==> src/rtl/coin_arbiter.sv <==
// Two-slot coin arbiter: per-slot 2-entry coin FIFOs, round-robin issue of nickel/dime strobes to the vending core.
// Coin sampled on edge k strobes after edge k+1 at the earliest; vm_open=1 holds issue while slots keep queueing/rejecting.
module coin_arbiter #(
    parameter int DEPTH = 2
) (
    input  logic clk,
    input  logic reset,
    input  logic a_nickel,
    input  logic a_dime,
    input  logic b_nickel,
    input  logic b_dime,
    input  logic vm_open,
    output logic nickel,
    output logic dime,
    output logic a_full,
    output logic b_full,
    output logic a_reject,
    output logic b_reject,
    output logic last_b
);

    localparam logic [1:0] LP_DEPTH = DEPTH[1:0];

    typedef enum logic {
        ST_IDLE = 1'b0,
        ST_LOCK = 1'b1
    } state_t;

    state_t     r_state;
    state_t     w_state_nxt;
    logic [1:0] r_a_cnt, r_b_cnt;
    logic [1:0] r_a_q, r_b_q;
    logic       r_ptr_b;
    logic       r_nickel, r_dime, r_a_rej, r_b_rej, r_last_b;

    logic       w_pop_en;
    logic       w_a_coin, w_b_coin, w_a_push, w_b_push, w_a_rej, w_b_rej;
    logic       w_a_ne, w_b_ne, w_grant_a, w_grant_b, w_grant, w_pop_type;
    logic [1:0] w_a_q_nxt, w_b_q_nxt;

    // Head lives in bit 0; a pop shifts before the new coin lands behind the survivors.
    function automatic logic [1:0] fifo_nxt(input logic [1:0] q, input logic [1:0] cnt,
                                            input logic pop, input logic push, input logic din);
        logic [1:0] nq;
        logic       widx;
        nq   = q;
        widx = (cnt != 2'd0) && !pop;
        if (pop)
            nq[0] = q[1];
        if (push)
            nq[widx] = din;
        return nq;
    endfunction

    assign w_a_coin = a_nickel ^ a_dime;
    assign w_b_coin = b_nickel ^ b_dime;
    assign w_a_push = w_a_coin && (r_a_cnt < LP_DEPTH);
    assign w_b_push = w_b_coin && (r_b_cnt < LP_DEPTH);
    assign w_a_rej  = (a_nickel & a_dime) | (w_a_coin & (r_a_cnt == LP_DEPTH));
    assign w_b_rej  = (b_nickel & b_dime) | (w_b_coin & (r_b_cnt == LP_DEPTH));
    assign w_a_ne   = (r_a_cnt != 2'd0);
    assign w_b_ne   = (r_b_cnt != 2'd0);

    always_comb begin
        w_state_nxt = r_state;
        w_pop_en    = 1'b0;
        case (r_state)
            ST_IDLE: begin
                if (vm_open)
                    w_state_nxt = ST_LOCK;
                else
                    w_pop_en = 1'b1;
            end
            ST_LOCK: begin
                if (!vm_open)
                    w_state_nxt = ST_IDLE;
            end
            default: w_state_nxt = ST_IDLE;
        endcase
    end

    assign w_grant_a  = w_pop_en & w_a_ne & (!w_b_ne | !r_ptr_b);
    assign w_grant_b  = w_pop_en & w_b_ne & (!w_a_ne |  r_ptr_b);
    assign w_grant    = w_grant_a | w_grant_b;
    assign w_pop_type = w_grant_b ? r_b_q[0] : r_a_q[0];
    assign w_a_q_nxt  = fifo_nxt(r_a_q, r_a_cnt, w_grant_a, w_a_push, a_dime);
    assign w_b_q_nxt  = fifo_nxt(r_b_q, r_b_cnt, w_grant_b, w_b_push, b_dime);

    always_ff @(posedge clk) begin
        if (!reset) begin
            r_state  <= ST_IDLE;
            r_a_cnt  <= 2'd0;
            r_b_cnt  <= 2'd0;
            r_a_q    <= 2'b00;
            r_b_q    <= 2'b00;
            r_ptr_b  <= 1'b0;
            r_nickel <= 1'b0;
            r_dime   <= 1'b0;
            r_a_rej  <= 1'b0;
            r_b_rej  <= 1'b0;
            r_last_b <= 1'b0;
        end else begin
            r_state  <= w_state_nxt;
            r_a_cnt  <= r_a_cnt + {1'b0, w_a_push} - {1'b0, w_grant_a};
            r_b_cnt  <= r_b_cnt + {1'b0, w_b_push} - {1'b0, w_grant_b};
            r_a_q    <= w_a_q_nxt;
            r_b_q    <= w_b_q_nxt;
            r_nickel <= w_grant & !w_pop_type;
            r_dime   <= w_grant &  w_pop_type;
            r_a_rej  <= w_a_rej;
            r_b_rej  <= w_b_rej;
            if (w_grant) begin
                r_ptr_b  <= w_grant_a;
                r_last_b <= w_grant_b;
            end
        end
    end

    assign nickel   = r_nickel;
    assign dime     = r_dime;
    assign a_reject = r_a_rej;
    assign b_reject = r_b_rej;
    assign last_b   = r_last_b;
    assign a_full   = (r_a_cnt == LP_DEPTH);
    assign b_full   = (r_b_cnt == LP_DEPTH);

endmodule
==> config.mk <==
export PLATFORM = asap7
export DESIGN_NAME = coin_arbiter
export DESIGN_NICKNAME = d
export VERILOG_FILES = /design/src/rtl/coin_arbiter.sv
export SDC_FILE = /design/constraint.sdc
export NUM_CORES = 1
export LEC_CHECK = 0
export ABC_AREA = 1
export BUFFER_PORTS_ARGS = -buffer_cell BUFx2_ASAP7_75t_R
export CORE_AREA = 1.5 1.5 8.5 5.9
export CORNER = WC
export CTS_CLUSTER_SIZE = 20
export DETAILED_ROUTE_END_ITERATION = 12
export DIE_AREA = 0 0 10 7.4
export GPL_ROUTABILITY_DRIVEN = 1
export PLACE_DENSITY = 0.7
export SYNTH_ARGS = -nofsm -noshare
export SYNTH_HDL_FRONTEND = slang
export SYNTH_SLANG_ARGS = --single-unit
==> constraint.sdc <==
# times in ps, capacitances in fF
create_clock -name clk -period 420 [get_ports clk]
set_clock_uncertainty 5 [all_clocks]
set_input_delay 105 -clock clk [delete_from_list [all_inputs] [get_ports clk]]
set_output_delay 105 -clock clk [all_outputs]
set_load 10 [all_outputs]
Word-level counts from Yosys, hierarchy flattened
Index checks and enable logic that the tools add are counted.
- memories kept: 0
- latch bits: 0
- memory bits (read-only): 0
- bits of input ports: 7
- flip-flop bits (word level): 15
- output and inout bits: 7
- logic and storage cells: 70
- RAM bits: 0
- equal/unequal tests: 2
- reduce and logical (&&, ||, !) cells: 14
- shift-type cells: 0
- mux-type cells: 14
- $add $sub $neg: 4
- $mul: 0
- bitwise logic cells: 17
- order comparisons: 6
- div/mod/pow operators: 0
- operators with widths (cell ; number):
    $and A1 B1 Y1 ; 10
    $mux W1 ; 10
    $logic_and A1 B1 Y1 ; 6
    $logic_not A1 Y1 ; 6
    $or A1 B1 Y1 ; 5
    $add A2 B1 Y2 ; 2
    $bwmux W2 ; 2
    $eq A2 B2 Y1 const B ; 2
    $lt A1 B2 Y1 const B ; 2
    $lt A2 B2 Y1 const B ; 2
    $reduce_bool A2 Y1 ; 2
    $sub A2 B1 Y2 ; 2
    $demux W1 S1 ; 2
    $ge A1 B1 Y1 const B ; 2
    $xor A1 B1 Y1 ; 2

Longest topological paths before layout
Gate-level depths: netlist of the first run.
- word-level depth: 12
- mapped depth: 7
- depth with buffers taken out: 7

Worst setup path before layout of the first run
Ideal clock, no wire load.
- kind: flip-flop to flip-flop
- from: register r_b_cnt[0]
- to: register r_b_rej, in the netlist b_reject
- period minus slack after synthesis: 354.7 ps
- arrival time: 322.1 ps
- buffers on the path: 1
- library setup time: 27.6 ps
- data required time: 387.4 ps
- cell stages (with the launch flop): 5
- path slack: 65.3 ps
- cell sequence: DFFHQNx1 > INVx1 > NOR2x1 > OA211x2 > BUFx2
- cells in the longest elaborated chain, start to end: 3
- RTL lines (item ; RTL line ; source):
    from (decl) ; 31 ; logic [1:0] r_a_cnt, r_b_cnt;
    from (signal assigned) ; 105 ; r_b_cnt <= r_b_cnt + {1'b0, w_b_push} - {1'b0, w_grant_b};
    $eq A2 B2 Y1 ; n/a ;
    via b_full ; 16 ; output logic b_full,
    $and A1 B1 Y1 ; 60 ; assign w_b_rej = (b_nickel & b_dime) | (w_b_coin & (r_b_cnt == LP_DEPTH));
    $or A1 B1 Y1 ; 60 ;
    to (signal assigned) ; 111 ; r_b_rej <= w_b_rej;
    to (decl) ; 34 ; logic r_nickel, r_dime, r_a_rej, r_b_rej, r_last_b;
The timed path passes the listed nets, and every way through them passes these cells.
A chain may end at the register's enable or synchronous reset.

Final worst setup path of the first run
- from: register r_a_cnt[0]
- to: output port a_full
- cells in the longest elaborated chain, start to end: 1
- RTL lines (item ; RTL line ; source):
    from (decl) ; 31 ;
    from (signal assigned) ; 104 ; r_a_cnt <= r_a_cnt + {1'b0, w_a_push} - {1'b0, w_grant_a};
    $eq A2 B2 Y1 ; 124 ; assign a_full = (r_a_cnt == LP_DEPTH);
    to (decl) ; 15 ; output logic a_full,
No other way between the ends.

==> qor_table.md, run 1 <==
| Stage | Metric | Value |
|:---|:---|:---|
| outcome | Result of the run | finished clean |
| min path | Worst hold start | vm_open |
| clock tree | Clock transition time at the flip-flop clock pins of the worst setup and hold paths | 42 ps |
| min path | Cell depth of the worst min-delay path | 2 |
| min path | Worst Hold Path EP | r_state |
| timing | Worst hold slack | 67.5 ps |
| route | M3 WL post-DR | 89 um |
| power | Logic gate share of total power | 46.4% |
| floorplanning | Die Wd | 10 um |
| cells and area | Synthesis-to-layout area growth | 13.1% |
| min path | Worst min-delay path class | input pin to register |
| cells and area | Share of post-route cells with drive strength above 1 | 37.2% |
| floorplanning | Starting utilization of the core area | 50.6% |
| route | Drt via density | 5.46 |
| timing | TNS Setup | 0 ps |
| synthesis | Most used standard cell by instance count after synthesis | INVx1 |
| floorplanning | Die footprint | 74.0 um^2 |
| grt | First-pass GRT wire length | 367 um |
| clock tree | CTS H-Tree Depth | 1 |
| setup path | Number of cells on the worst reg-to-reg path | 7 |
| timing | Period utilisation layout | 97.0% |
| route | Remaining DRCs | 0 |
| setup path | Number of buffers and inverters on the critical path | 2 |
| synthesis | Number of synthesized register bits | 15 |
| setup path | Worst r2r src | r_b_cnt[0] |
| setup path | Largest delay contributor family on the critical path | buffers and inverters |
| power | Tot Pwr | 0.117 mW |
| grt | Global Route Usage Sum | 4.00% |
| route | Length of routed M4 wiring | 13 um |
| timing | RSZ-0062 raised after global routing | no |
| setup path | Crit end category | output port |
| timing | Number of pins exceeding their max-slew limit in the final report | 0 |
| timing | Final setup vio count | 0 |
| floorplanning | Core area | 28.2 um^2 |
| power | PD cells | 7260 nW/um^2 |
| clock tree | Hold buffer count at cts | 0 |
| cells and area | Utilization after layout | 57.3% |
| route | M2 wire length | 98 um |
| timing | Measured slew at the worst slew-check pin | 89.7 ps |
| synthesis | Fraction of synthesized cell area taken by the top area cell type | 30.6% |
| clock tree | Latest clock arrival within the worst-skew pair | 64 ps |
| route | Iteration-0 DRC count of the detailed router | 10 |
| synthesis | Sequential fraction of the synthesis area | 30.6% |
| floorplanning | Standard-cell rows | 15 |
| power | VDD IR max | 1.38 mV |
| setup path | Critical path launch point type | register |
| floorplanning | Total I/O pin count | 14 |
| setup path | Data arrival time of the critical path | 297 ps |
| job | Maxcap violations | 0 |
| synthesis | Synth area leader | DFFHQNx1 |
| setup path | Largest fanout on the critical path | 3 |
| synthesis | Synth Flop Type | DFFHQNx1 |
| synthesis | Post-Synthesis Cells | 113 |
| clock tree | CTS sink cnt | 15 |
| timing | Min cycle time layout | 407 ps |
| cells and area | Antenna Cells | 0 |
| power | Net switching share of the total power | 41.1% |
| placement | Count of buffers inserted at the top-level ports | 13 |
| power | Clock group share of total power | 15.2% |
| setup path | Cells along the critical path | INVx1, NOR2x1, BUFx2 |
| clock tree | Root buffer selected by CTS | BUFx2 |
| synthesis | Proportion of register bits with asynchronous set or reset after synthesis | 0% |
| timing | Tightest slew margin relative to the limit | 72.0% |
| power | Part of the power in registers | 38.4% |
| power | Leak pwr | 187 nW |
| synthesis | Post-Synthesis Net Count | 120 |
| cells and area | Final-stage net count | 137 |
| timing | Final hold violation count | 0 |
| route | Pre-Repair DR Iteration Count | 2 |
| cells and area | Fillers | 164 |
| synthesis | Post-Synthesis Mean Instance Area | 0.126 um^2 |
| synthesis | Number of warnings issued by yosys | 1 |
| clock tree | Maximum buffer depth of the clock tree | 2 |
| grt | Via count of the first global-routing pass | 847 |
| synthesis | Largest cells by area after synthesis | DFFHQNx1 31%, NOR2x1 7.3%, OAI21x1 6.5% |
| route | Final WL | 213 um |
| grt | Residual overflow from global routing | 0 |
| clock tree | Number of buffers created by CTS | 3 |
| setup path | FF-to-FF End | dime |
| placement | Hpwl dp | 184 um |
| setup path | Worst Path Class, Setup | register to output port |
| timing | Max Fclk | 2.46 GHz |
| route | Post-DRT Antenna Nets | 0 |
| placement | Final weighted congestion in routability-driven placement | 0.459 |
| power | Net switching power of the design | 0.0482 mW |
| setup path | R2r setup slk | 78 ps |
| setup path | Worst-path cell with the longest stage delay | DFFHQNx1 |
| route | Post-DR wirelength/cell | 1.34 um |
| clock tree | CTS tree | done |
| setup path | Required @ worst endpoint | 310 ps |
| floorplanning | Chip height | 7.40 um |
| setup path | Maximum single-stage delay on the critical path | 97 ps |
| power | Pint | 0.0689 mW |
| synthesis | Post-synthesis cell type count | 24 |
| route | Vias | 868 |
| synthesis | Cell types with the highest counts after synthesis | 16 x INVx1, 15 x DFFHQNx1, 12 x NOR2x1 |
| grt | Largest net degree at the start of global routing | 10 |
| synthesis | Cell Area, Synth | 14.3 um^2 |
[sequential cells by signal (all words and copies together), names as in the netlist]
| register | flops |
|---|---|
| a_reject | 1 |
| b_reject | 1 |
| dime | 1 |
| last_b | 1 |
| nickel | 1 |
| r_a_cnt | 2 |
| r_a_q | 2 |
| r_b_cnt | 2 |
| r_b_q | 2 |
| r_ptr_b | 1 |
| r_state | 1 |
[through the flow]
step | setup slack (ps) | std cells | area, um^2
floorplan | 65.3 | 113 | 14.3
global placement | 48.5 | 152 | 15.6
detailed placement | 51.9 | 152 | 15.6
CTS | 3.73 | 157 | 16.0
global route | 0.130 | 159 | 16.2
finish | 12.7 | 159 | 16.2
[layout by cell type (no fill, tap or decap), types with 4 or more instances in the layout]
| cell | count |
|---|---|
| AOI21x1 | 7 |
| NOR2x1 | 12 |
| NAND2x1 | 10 |
| OAI21x1 | 8 |
| AND2x2 | 6 |
| NAND2x2 | 4 |
| AO21x1 | 5 |
| BUFx2 | 20 |
| AND2x4 | 4 |
| INVx1 | 16 |
| NAND3x1 | 4 |
| DFFHQNx1 | 14 |
[area by class of cell]
| cell class | instances | area (um^2) | share of cell area (%) |
|---|---|---|---|
| timing repair buffer | 16 | 1.17 | 7.22 |
| clock buffer | 4 | 0.292 | 1.81 |
| inverter | 20 | 0.962 | 5.96 |
| sequential | 15 | 4.39 | 27.2 |
| tap | 30 | 0.875 | 5.42 |
| multi-input combinational | 74 | 8.47 | 52.4 |
[logic make-up (layout without fill, tap and decap cells)]
kind of cell	after synthesis	after routing	synth area share (%)
buffers and inverters	24	40	10.1
xor gates and xnor gates	3	3	3.37
and+or+nand+nor	48	48	37.8
DFF	15	15	30.6
AOI/OAI and AO/OA	23	23	18.2
[power groups by stage]
stage	Combinational [mW]	Sequential [mW]	Clock, mW
finish	0.0544	0.0451	0.0178
global route	0.0572	0.0454	0.0193
CTS	0.0532	0.0451	0.0181
detailed placement	0.0519	0.0473	0
global placement	0.0514	0.0473	0
floorplan	0.0483	0.0462	0
[per-layer routing]
layer	part of all wire, %	global-route usage [%]
M3	42	7.17
M5	5.2	1.16
M6	0	0
M4	6.1	2.09
M7	0	0
M2	46	9.08
[worst reg2reg max path: cells and delay by family (launching register included)]
kind	cells	stage delay (ps)
DFF	1	87
and+or+nand+nor	5	160
buffers and inverters	2	71
[worst max path at each step]
stage	startpoint	to	slack [ps]	cells past startpoint
6_report	r_a_cnt[0]	a_full	13	3
5_1_grt	r_a_cnt[0]	a_full	0.1	3
4_1_cts	r_a_cnt[0]	a_full	4	3
3_5_place_dp	b_dime	r_b_cnt[1]	52	8
3_3_place_gp	b_dime	r_b_cnt[1]	48	8
2_1_floorplan	r_b_cnt[0]	b_reject	65	4
[what timing repair did]
| item | 4_1_cts | 5_1_grt |
|---|---|---|
| pin swaps | 0 | 0 |
| endpoints found under the setup margin | 1 | 2 |
| resized for setup | 0 | 1 |
| endpoints found under the hold margin | 0 | 0 |
| setup buffers | 1 | 2 |
Note: power is estimated with default switching activity, not from simulation.
==> run 2: changes to the inputs <==
--- a/config.mk
+++ b/config.mk
@@ -7,13 +7,14 @@
 export LEC_CHECK = 0
 export ABC_AREA = 1
 export BUFFER_PORTS_ARGS = -buffer_cell BUFx2_ASAP7_75t_R
-export CORE_AREA = 1.5 1.5 8.5 5.9
+export CORE_AREA = 1.5 1.5 6 8.3
 export CORNER = WC
 export CTS_CLUSTER_SIZE = 20
 export DETAILED_ROUTE_END_ITERATION = 12
-export DIE_AREA = 0 0 10 7.4
+export DIE_AREA = 0 0 7.5 9.8
 export GPL_ROUTABILITY_DRIVEN = 1
-export PLACE_DENSITY = 0.7
+export PLACE_DENSITY = 0.69
+export SLEW_MARGIN = 15
 export SYNTH_ARGS = -nofsm -noshare
 export SYNTH_HDL_FRONTEND = slang
 export SYNTH_SLANG_ARGS = --single-unit
==> run 2 against run 1 <==
  * Setup slack better by 5.3 ps
  * Sequential share of layout area is 0.65 points lower
  * Clock power hardly changed
  * Critical endpoint unchanged
  * Largest power group unchanged
==> qor_table.md, run 2 (same netlist as run 1, synthesis figures left out) <==
| Stage | Metric | Value | Change |
|:---|:---|:---|:---|
| outcome | Result of the run | finished clean | unchanged |
| power | VDD IR max | 1.95 mV | was 1.38 mV |
| power | PD cells | 7000 nW/um^2 | was 7260 nW/um^2 |
| placement | Hpwl dp | 173 um | was 184 um |
| power | Leak pwr | 186 nW | was 187 nW |
| route | Vias | 858 | was 868 |
| floorplanning | Die footprint | 73.5 um^2 | was 74.0 um^2 |
| min path | Worst min-delay path class | input pin to register | unchanged |
| setup path | Worst-path cell with the longest stage delay | DFFHQNx1 | unchanged |
| placement | Place WS | 51.1 ps | was 51.9 ps |
| clock tree | Number of buffers created by CTS | 3 | unchanged |
| floorplanning | Die Wd | 7.50 um | was 10 um |
| cells and area | Multi-input combinational cell area | 8.47 um^2 | unchanged |
| route | M3 WL post-DR | 117 um | was 89 um |
| timing | Max Fclk | 2.49 GHz | was 2.46 GHz |
| setup path | R2r setup slk | 77 ps | was 78 ps |
| grt | Via count of the first global-routing pass | 874 | was 847 |
| grt | Largest net degree at the start of global routing | 10 | unchanged |
| cells and area | Final-stage net count | 135 | was 137 |
| setup path | Largest fanout on the critical path | 3 | unchanged |
| setup path | Data arrival time of the critical path | 292 ps | was 297 ps |
| clock tree | Root buffer selected by CTS | BUFx2 | unchanged |
| route | Remaining DRCs | 0 | unchanged |
| power | Net switching power of the design | 0.0476 mW | was 0.0482 mW |
| cells and area | Synthesis-to-layout area growth | 15.8% | was 13.1% |
| route | Post-DRT Antenna Nets | 0 | unchanged |
| power | Part of the power in registers | 39.0% | was 38.4% |
| timing | Final setup vio count | 0 | unchanged |
| timing | RSZ-0062 raised after global routing | no | unchanged |
| timing | Measured slew at the worst slew-check pin | 90.7 ps | was 89.7 ps |
| clock tree | Latest clock arrival within the worst-skew pair | 63 ps | was 64 ps |
| route | Length of routed M4 wiring | 7 um | was 13 um |
| route | Drt via density | 4.90 | was 5.46 |
| power | Pint | 0.0680 mW | was 0.0689 mW |
| route | Post-DR wirelength/cell | 1.17 um | was 1.34 um |
| route | Iteration-0 DRC count of the detailed router | 8 | was 10 |
| timing | Number of pins exceeding their max-slew limit in the final report | 0 | unchanged |
| power | Logic gate share of total power | 45.5% | was 46.4% |
| setup path | Required @ worst endpoint | 310 ps | about the same |
| floorplanning | Starting utilization of the core area | 49.2% | was 50.6% |
| cells and area | Sequential cell area | 4.39 um^2 | unchanged |
| grt | Global Route Usage Sum | 3.75% | was 4.00% |
| route | Top routing layer in use | M5 | unchanged |
| clock tree | CTS tree | done | unchanged |
| route | Final WL | 205 um | was 213 um |
| setup path | Worst Path Class, Setup | register to output port | unchanged |
| cells and area | Most used cells in the layout excluding fill and tap cells | 17 x BUFx2, 16 x INVx1, 14 x DFFHQNx1 | was 20 x BUFx2, 16 x INVx1, 14 x DFFHQNx1 |
| timing | Min cycle time layout | 402 ps | was 407 ps |
| timing | TNS Setup | 0 ps | unchanged |
| floorplanning | Chip height | 9.80 um | was 7.40 um |
| cells and area | Share of post-route cells with drive strength above 1 | 36.2% | was 37.2% |
| route | Pre-Repair DR Iteration Count | 2 | unchanged |
| floorplanning | Core area | 29.0 um^2 | was 28.2 um^2 |
| grt | First-pass GRT wire length | 356 um | was 367 um |
| clock tree | Maximum buffer depth of the clock tree | 2 | unchanged |
| route | M2 wire length | 68 um | was 98 um |
| clock tree | Hold buffer count at cts | 0 | unchanged |
| cells and area | Most common cell after layout, fill and taps aside | BUFx2 | unchanged |
| grt | Residual overflow from global routing | 0 | unchanged |
| placement | Final weighted congestion in routability-driven placement | 0.490 | was 0.459 |
| timing | Tightest slew margin relative to the limit | 71.7% | was 72.0% |
| floorplanning | Standard-cell rows | 24 | was 15 |
| setup path | Crit end category | output port | unchanged |
| timing | Period utilisation layout | 95.7% | was 97.0% |
| power | Net switching share of the total power | 41.1% | about the same |
| placement | Count of buffers inserted at the top-level ports | 13 | unchanged |
| power | Clock group share of total power | 15.5% | was 15.2% |
| floorplanning | Total I/O pin count | 14 | unchanged |
| job | Maxcap violations | 0 | unchanged |
| cells and area | Fillers | 161 | was 164 |
| timing | Final hold violation count | 0 | unchanged |
| timing | Worst path setup slack after routing | 18.0 ps | was 12.7 ps |
| cells and area | Antenna Cells | 0 | unchanged |
| clock tree | CTS sink cnt | 15 | unchanged |
| cells and area | Utilization after layout | 57.0% | was 57.3% |
| setup path | Maximum single-stage delay on the critical path | 100 ps | was 97 ps |
| clock tree | CTS H-Tree Depth | 1 | unchanged |
| setup path | Critical path launch point type | register | unchanged |
| setup path | Cells along the critical path | INVx1, NOR2x1, BUFx3 | was INVx1, NOR2x1, BUFx2 |
| clock tree | Clock transition time at the flip-flop clock pins of the worst setup and hold paths | 42 ps | about the same |
-- run 2: cell count changes in the layout (fill, tap and decap cells not counted), sizes merged --
cell / delta
BUF: -2
-- run 2: power groups by stage --
stage	registers (mW)	logic [mW]	clock network [mW]
6_report	0.0451	0.0527	0.0180
5_1_grt	0.0455	0.0552	0.0194
4_1_cts	0.0450	0.0529	0.0182
3_5_place_dp	0.0473	0.0515	0
3_3_place_gp	0.0473	0.0511	0
2_1_floorplan	0.0462	0.0483	0
-- run 2: path summary, 6_finish.rpt --
kind | from | to | cells after the start
setup / recovery | r_a_cnt[0] | a_full | 3
hold / removal | vm_open | r_state | 2
setup reg to reg | r_b_cnt[0] | dime | 7
hold reg to reg | r_a_q[1] | r_a_q[1] | 2
-- run 2: layout make-up --
| class | count | area share, % |
|---|---|---|
| well taps | 48 | 8.46 |
| inverters | 20 | 5.81 |
| flip-flops and latches | 15 | 26.5 |
| clock buffers | 4 | 1.76 |
| multi-input cells | 74 | 51.2 |
| repair buffers | 14 | 6.26 |
-- run 2: metrics by stage --
stage                     std cells  power (mW)  area, um^2  hold WS [ps]
after floorplan                 113      0.0945        14.3           103
after global placement          170      0.0984        16.2           107
after detailed placement        170      0.0988        16.2           107
after CTS                       175       0.116        16.5          66.6
after global routing            175       0.120        16.5          65.3
final                           175       0.116        16.5          67.3
-- run 2: metal layers --
metal / up-vias / GRT usage [%]
M1: 377 / -
M2: 441 / 6.14
M3: 24 / 8.77
M4: 16 / 1.16
M5: 0 / 1.88
M6: 0 / 0
M7: - / 0
-- run 2: timing repair --
| action | CTS | global route |
|---|---|---|
| setup buffers | 1 | 0 |
| cloned | 0 | 0 |
| gates resized for setup | 0 | 2 |
| endpoints found under the setup margin | 1 | 2 |
-- run 2: critical path: cells and delay by family (launching register included) --
kind          cells  cell delay (ps)
flops             1              100
buf+inv           2               94
simple gates      1               34
==> run 3: changes to the inputs <==
==> config.mk (replaced) <==
export PLATFORM = asap7
export DESIGN_NAME = coin_arbiter
export DESIGN_NICKNAME = d
export VERILOG_FILES = /design/src/rtl/coin_arbiter.sv
export SDC_FILE = /design/constraint.sdc
export NUM_CORES = 1
export LEC_CHECK = 0
export BUFFER_PORTS_ARGS = -buffer_cell BUFx2_ASAP7_75t_R
export CORE_AREA = 1.5 1.5 5.8 8.1
export CORNER = WC
export CTS_CLUSTER_SIZE = 20
export DETAILED_ROUTE_END_ITERATION = 12
export DIE_AREA = 0 0 7.3 9.6
export GPL_ROUTABILITY_DRIVEN = 1
export PLACE_DENSITY = 0.7
export SETUP_SLACK_MARGIN = 20.0
export SLEW_MARGIN = 15
export SYNTH_ARGS = -nofsm -noshare
export SYNTH_HDL_FRONTEND = slang
export SYNTH_SLANG_ARGS = --single-unit
==> run 3 against run 2 <==
  * Setup slack improved by 18 ps
  * Hold slack better by 1.5 ps
  * Sequential share of layout area grew 1.4 points
  * Clock-buffer cell count unchanged
  * Largest power group unchanged
==> qor_table.md, run 3 <==
| Stage | Metric | Value | Change |
|:---|:---|:---|:---|
| outcome | Result of the run | finished clean | unchanged |
| setup path | Worst Path Class, Setup | register to output port | unchanged |
| clock tree | CTS H-Tree Depth | 1 | unchanged |
| cells and area | Final std cells w/o fill | 164 | was 175 |
| route | Remaining DRCs | 0 | unchanged |
| timing | Tightest slew margin relative to the limit | 70.6% | was 71.7% |
| timing | Measured slew at the worst slew-check pin | 93.9 ps | was 90.7 ps |
| synthesis | Compound-cell area share of the yosys netlist | 27.1% | was 18.2% |
| synthesis | Post-synthesis share of cell area spent on full adders, half adders and majority gates | 1.96% | was 0% |
| cells and area | Final design instance area without fill | 15.7 um^2 | was 16.5 um^2 |
| timing | TNS Setup | 0 ps | unchanged |
| synthesis | Post-synthesis xor/xnor area fraction | 3.59% | was 3.37% |
| placement | Place WS | 36.3 ps | was 51.1 ps |
| route | Post-DR wirelength/cell | 1.27 um | was 1.17 um |
| cells and area | Sequential cell area | 4.39 um^2 | unchanged |
| cells and area | Share of post-route cells with drive strength above 1 | 50.0% | was 36.2% |
| cells and area | Most common cell after layout, fill and taps aside | BUFx2 | unchanged |
| setup path | Maximum single-stage delay on the critical path | 91 ps | was 100 ps |
| placement | Post-DP Area | 15.0 um^2 | was 16.2 um^2 |
| floorplanning | Die Wd | 7.30 um | was 7.50 um |
| route | M2 wire length | 72 um | was 68 um |
| setup path | Cells along the critical path | INVx1, AND2x2, BUFx3 | was INVx1, NOR2x1, BUFx3 |
| synthesis | Cell Area, Synth | 13.4 um^2 | was 14.3 um^2 |
| timing | Period utilisation layout | 91.3% | was 95.7% |
| synthesis | Cell types with the highest counts after synthesis | 15 x DFFHQNx1, 12 x INVx1, 10 x AND2x2 | was 16 x INVx1, 15 x DFFHQNx1, 12 x NOR2x1 |
| synthesis | Post-Synthesis Mean Instance Area | 0.135 um^2 | was 0.126 um^2 |
| cells and area | Synthesis-to-layout area growth | 17.3% | was 15.8% |
| synthesis | Post-Synthesis Cells | 99 | was 113 |
| power | Pint | 0.0700 mW | was 0.0680 mW |
| power | VDD IR max | 1.74 mV | was 1.95 mV |
| placement | Count of buffers inserted at the top-level ports | 13 | unchanged |
| synthesis | Basic-gate share of the synthesized area counting and, or, nand and nor cells | 24.3% | was 37.8% |
| route | Post-DRT Antenna Nets | 0 | unchanged |
| timing | Final setup vio count | 0 | unchanged |
| setup path | Required @ worst endpoint | 310 ps | about the same |
| floorplanning | Core area | 27.6 um^2 | was 29.0 um^2 |
| route | M3 WL post-DR | 114 um | was 117 um |
| timing | Final hold violation count | 0 | unchanged |
| floorplanning | Starting utilization of the core area | 48.4% | was 49.2% |
| power | PD cells | 7080 nW/um^2 | was 7000 nW/um^2 |
| power | Net switching share of the total power | 36.8% | was 41.1% |
| floorplanning | Standard-cell rows | 24 | unchanged |
| placement | Final weighted congestion in routability-driven placement | 0.528 | was 0.490 |
| clock tree | Maximum buffer depth of the clock tree | 2 | unchanged |
| synthesis | Largest cells by area after synthesis | DFFHQNx1 33%, AND2x2 6.5%, OA21x2 5.3% | was DFFHQNx1 31%, NOR2x1 7.3%, OAI21x1 6.5% |
| cells and area | Multi-input combinational cell area | 7.63 um^2 | was 8.47 um^2 |
| synthesis | Post-Synthesis Net Count | 106 | was 120 |
| grt | First-pass GRT wire length | 361 um | was 356 um |
| floorplanning | Die footprint | 70.1 um^2 | was 73.5 um^2 |
| synthesis | Post-synthesis cell type count | 29 | was 24 |
| min path | Worst min-delay path class | input pin to register | unchanged |
| grt | Via count of the first global-routing pass | 893 | was 874 |
| clock tree | Number of buffers created by CTS | 3 | unchanged |
| synthesis | Number of warnings issued by yosys | 1 | unchanged |
| timing | Worst path setup slack after routing | 36.5 ps | was 18.0 ps |
| route | Length of routed M4 wiring | 8 um | was 7 um |
| cells and area | Final-stage net count | 124 | was 135 |
| setup path | Critical path launch point type | register | unchanged |
| setup path | Worst-path cell with the longest stage delay | DFFHQNx1 | unchanged |
| timing | Max Fclk | 2.61 GHz | was 2.49 GHz |
| floorplanning | Total I/O pin count | 14 | unchanged |
| setup path | Largest fanout on the critical path | 3 | unchanged |
| route | Top routing layer in use | M5 | unchanged |
| route | Pre-Repair DR Iteration Count | 2 | unchanged |
| route | Iteration-0 DRC count of the detailed router | 12 | was 8 |
| cells and area | Most used cells in the layout excluding fill and tap cells | 23 x BUFx2, 14 x DFFHQNx1, 12 x INVx1 | was 17 x BUFx2, 16 x INVx1, 14 x DFFHQNx1 |
| clock tree | Root buffer selected by CTS | BUFx2 | unchanged |
| setup path | Data arrival time of the critical path | 274 ps | was 292 ps |
| synthesis | Synth Flop Type | DFFHQNx1 | unchanged |
| clock tree | Hold buffer count at cts | 0 | unchanged |
| floorplanning | Chip height | 9.60 um | was 9.80 um |
| clock tree | CTS sink cnt | 15 | unchanged |
| placement | Hpwl dp | 166 um | was 173 um |
| timing | Number of pins exceeding their max-slew limit in the final report | 0 | unchanged |
| synthesis | Number of synthesized register bits | 15 | unchanged |
| power | Part of the power in registers | 39.1% | was 39.0% |
| synthesis | Most used standard cell by instance count after synthesis | DFFHQNx1 | was INVx1 |
| clock tree | CTS tree | done | unchanged |
| route | Vias | 886 | was 858 |
| setup path | Crit end category | output port | unchanged |
| timing | RSZ-0062 raised after global routing | no | unchanged |
| timing | Min cycle time layout | 384 ps | was 402 ps |
| power | Net switching power of the design | 0.0409 mW | was 0.0476 mW |
| power | Clock group share of total power | 16.3% | was 15.5% |
| synthesis | Fraction of synthesized cell area taken by the top area cell type | 32.7% | was 30.6% |
| route | Drt via density | 5.40 | was 4.90 |
| clock tree | Latest clock arrival within the worst-skew pair | 63 ps | about the same |
| power | Leak pwr | 176 nW | was 186 nW |
| grt | Largest net degree at the start of global routing | 14 | was 10 |
| cells and area | Antenna Cells | 0 | unchanged |
| synthesis | Proportion of register bits with asynchronous set or reset after synthesis | 0% | unchanged |
| clock tree | Clock transition time at the flip-flop clock pins of the worst setup and hold paths | 42 ps | about the same |
| synthesis | Synth area leader | DFFHQNx1 | unchanged |
| placement | DP Cell Count | 155 | was 170 |
| job | Maxcap violations | 0 | unchanged |
| route | Final WL | 209 um | was 205 um |
| synthesis | Main combinational cell family by area after synthesis | compound AO/OA/AOI/OAI gates | was simple AND/OR/NAND/NOR gates |
| grt | Global Route Usage Sum | 4.03% | was 3.75% |
| synthesis | Sequential fraction of the synthesis area | 32.7% | was 30.6% |
| cells and area | Fillers | 169 | was 161 |
| cells and area | Utilization after layout | 56.8% | was 57.0% |
| grt | Residual overflow from global routing | 0 | unchanged |
| power | Logic gate share of total power | 44.7% | was 45.5% |
-- run 3: metrics by stage --
step | hold slack [ps] | power [mW]
4_1_cts | 68.5 | 0.111
5_1_grt | 67.1 | 0.115
3_3_place_gp | 84.9 | 0.0919
6_report | 68.9 | 0.111
2_1_floorplan | 81.0 | 0.0903
3_5_place_dp | 84.3 | 0.0922
-- run 3: final cells by class --
cell class | instances | share of cell area [%]
sequential | 15 | 27.9
inverter | 12 | 3.34
timing repair buffer | 20 | 9.38
tap | 48 | 8.91
multi-input combinational | 65 | 48.6
clock buffer | 4 | 1.86
-- run 3: path summary, 6_finish.rpt --
kind,start,end,slack [ps],cells after the start
max reg2reg,r_b_cnt[0],nickel,62,5
max,r_b_cnt[1],b_full,36,3
min reg2reg,r_b_q[1],r_b_q[1],84,1
min,vm_open,r_state,69,2
-- run 3: what timing repair did --
action,4_1_cts,5_1_grt
gates cloned,0,0
setup buffers,4,1
resized for setup,1,1
setup endpoints to repair,2,2
-- run 3: routing by layer --
metal	vias up	GRT usage, %
M6	0	0
M5	0	2.31
M2	473	6.94
M3	29	9.30
M4	11	0.739
M7	-	0
M1	373	-
-- run 3: worst max-delay path, delay by kind of cell (launching register included) --
kind	cells	cell delay (ps)
flops	1	91
simple gates	1	39
buf+inv	2	79
-- run 3: power groups by stage --
stage               clock network, mW  logic, mW  registers [mW]
floorplan                           0     0.0460          0.0443
CTS                            0.0182     0.0491          0.0438
global route                   0.0193     0.0519          0.0437
finish                         0.0181     0.0496          0.0434
global placement                    0     0.0446          0.0473
detailed placement                  0     0.0449          0.0474
-- run 3: kinds of logic (layout without fill, tap and decap cells) --
| kind of cell | Yosys count | after routing |
|---|---|---|
| XOR/XNOR | 3 | 3 |
| adder cells (fa/ha/maj) | 2 | 2 |
| buffers and inverters | 19 | 36 |
| AO/OA/AOI/OAI | 27 | 27 |
| flip-flops | 15 | 15 |
| AND/OR/NAND/NOR | 33 | 33 |
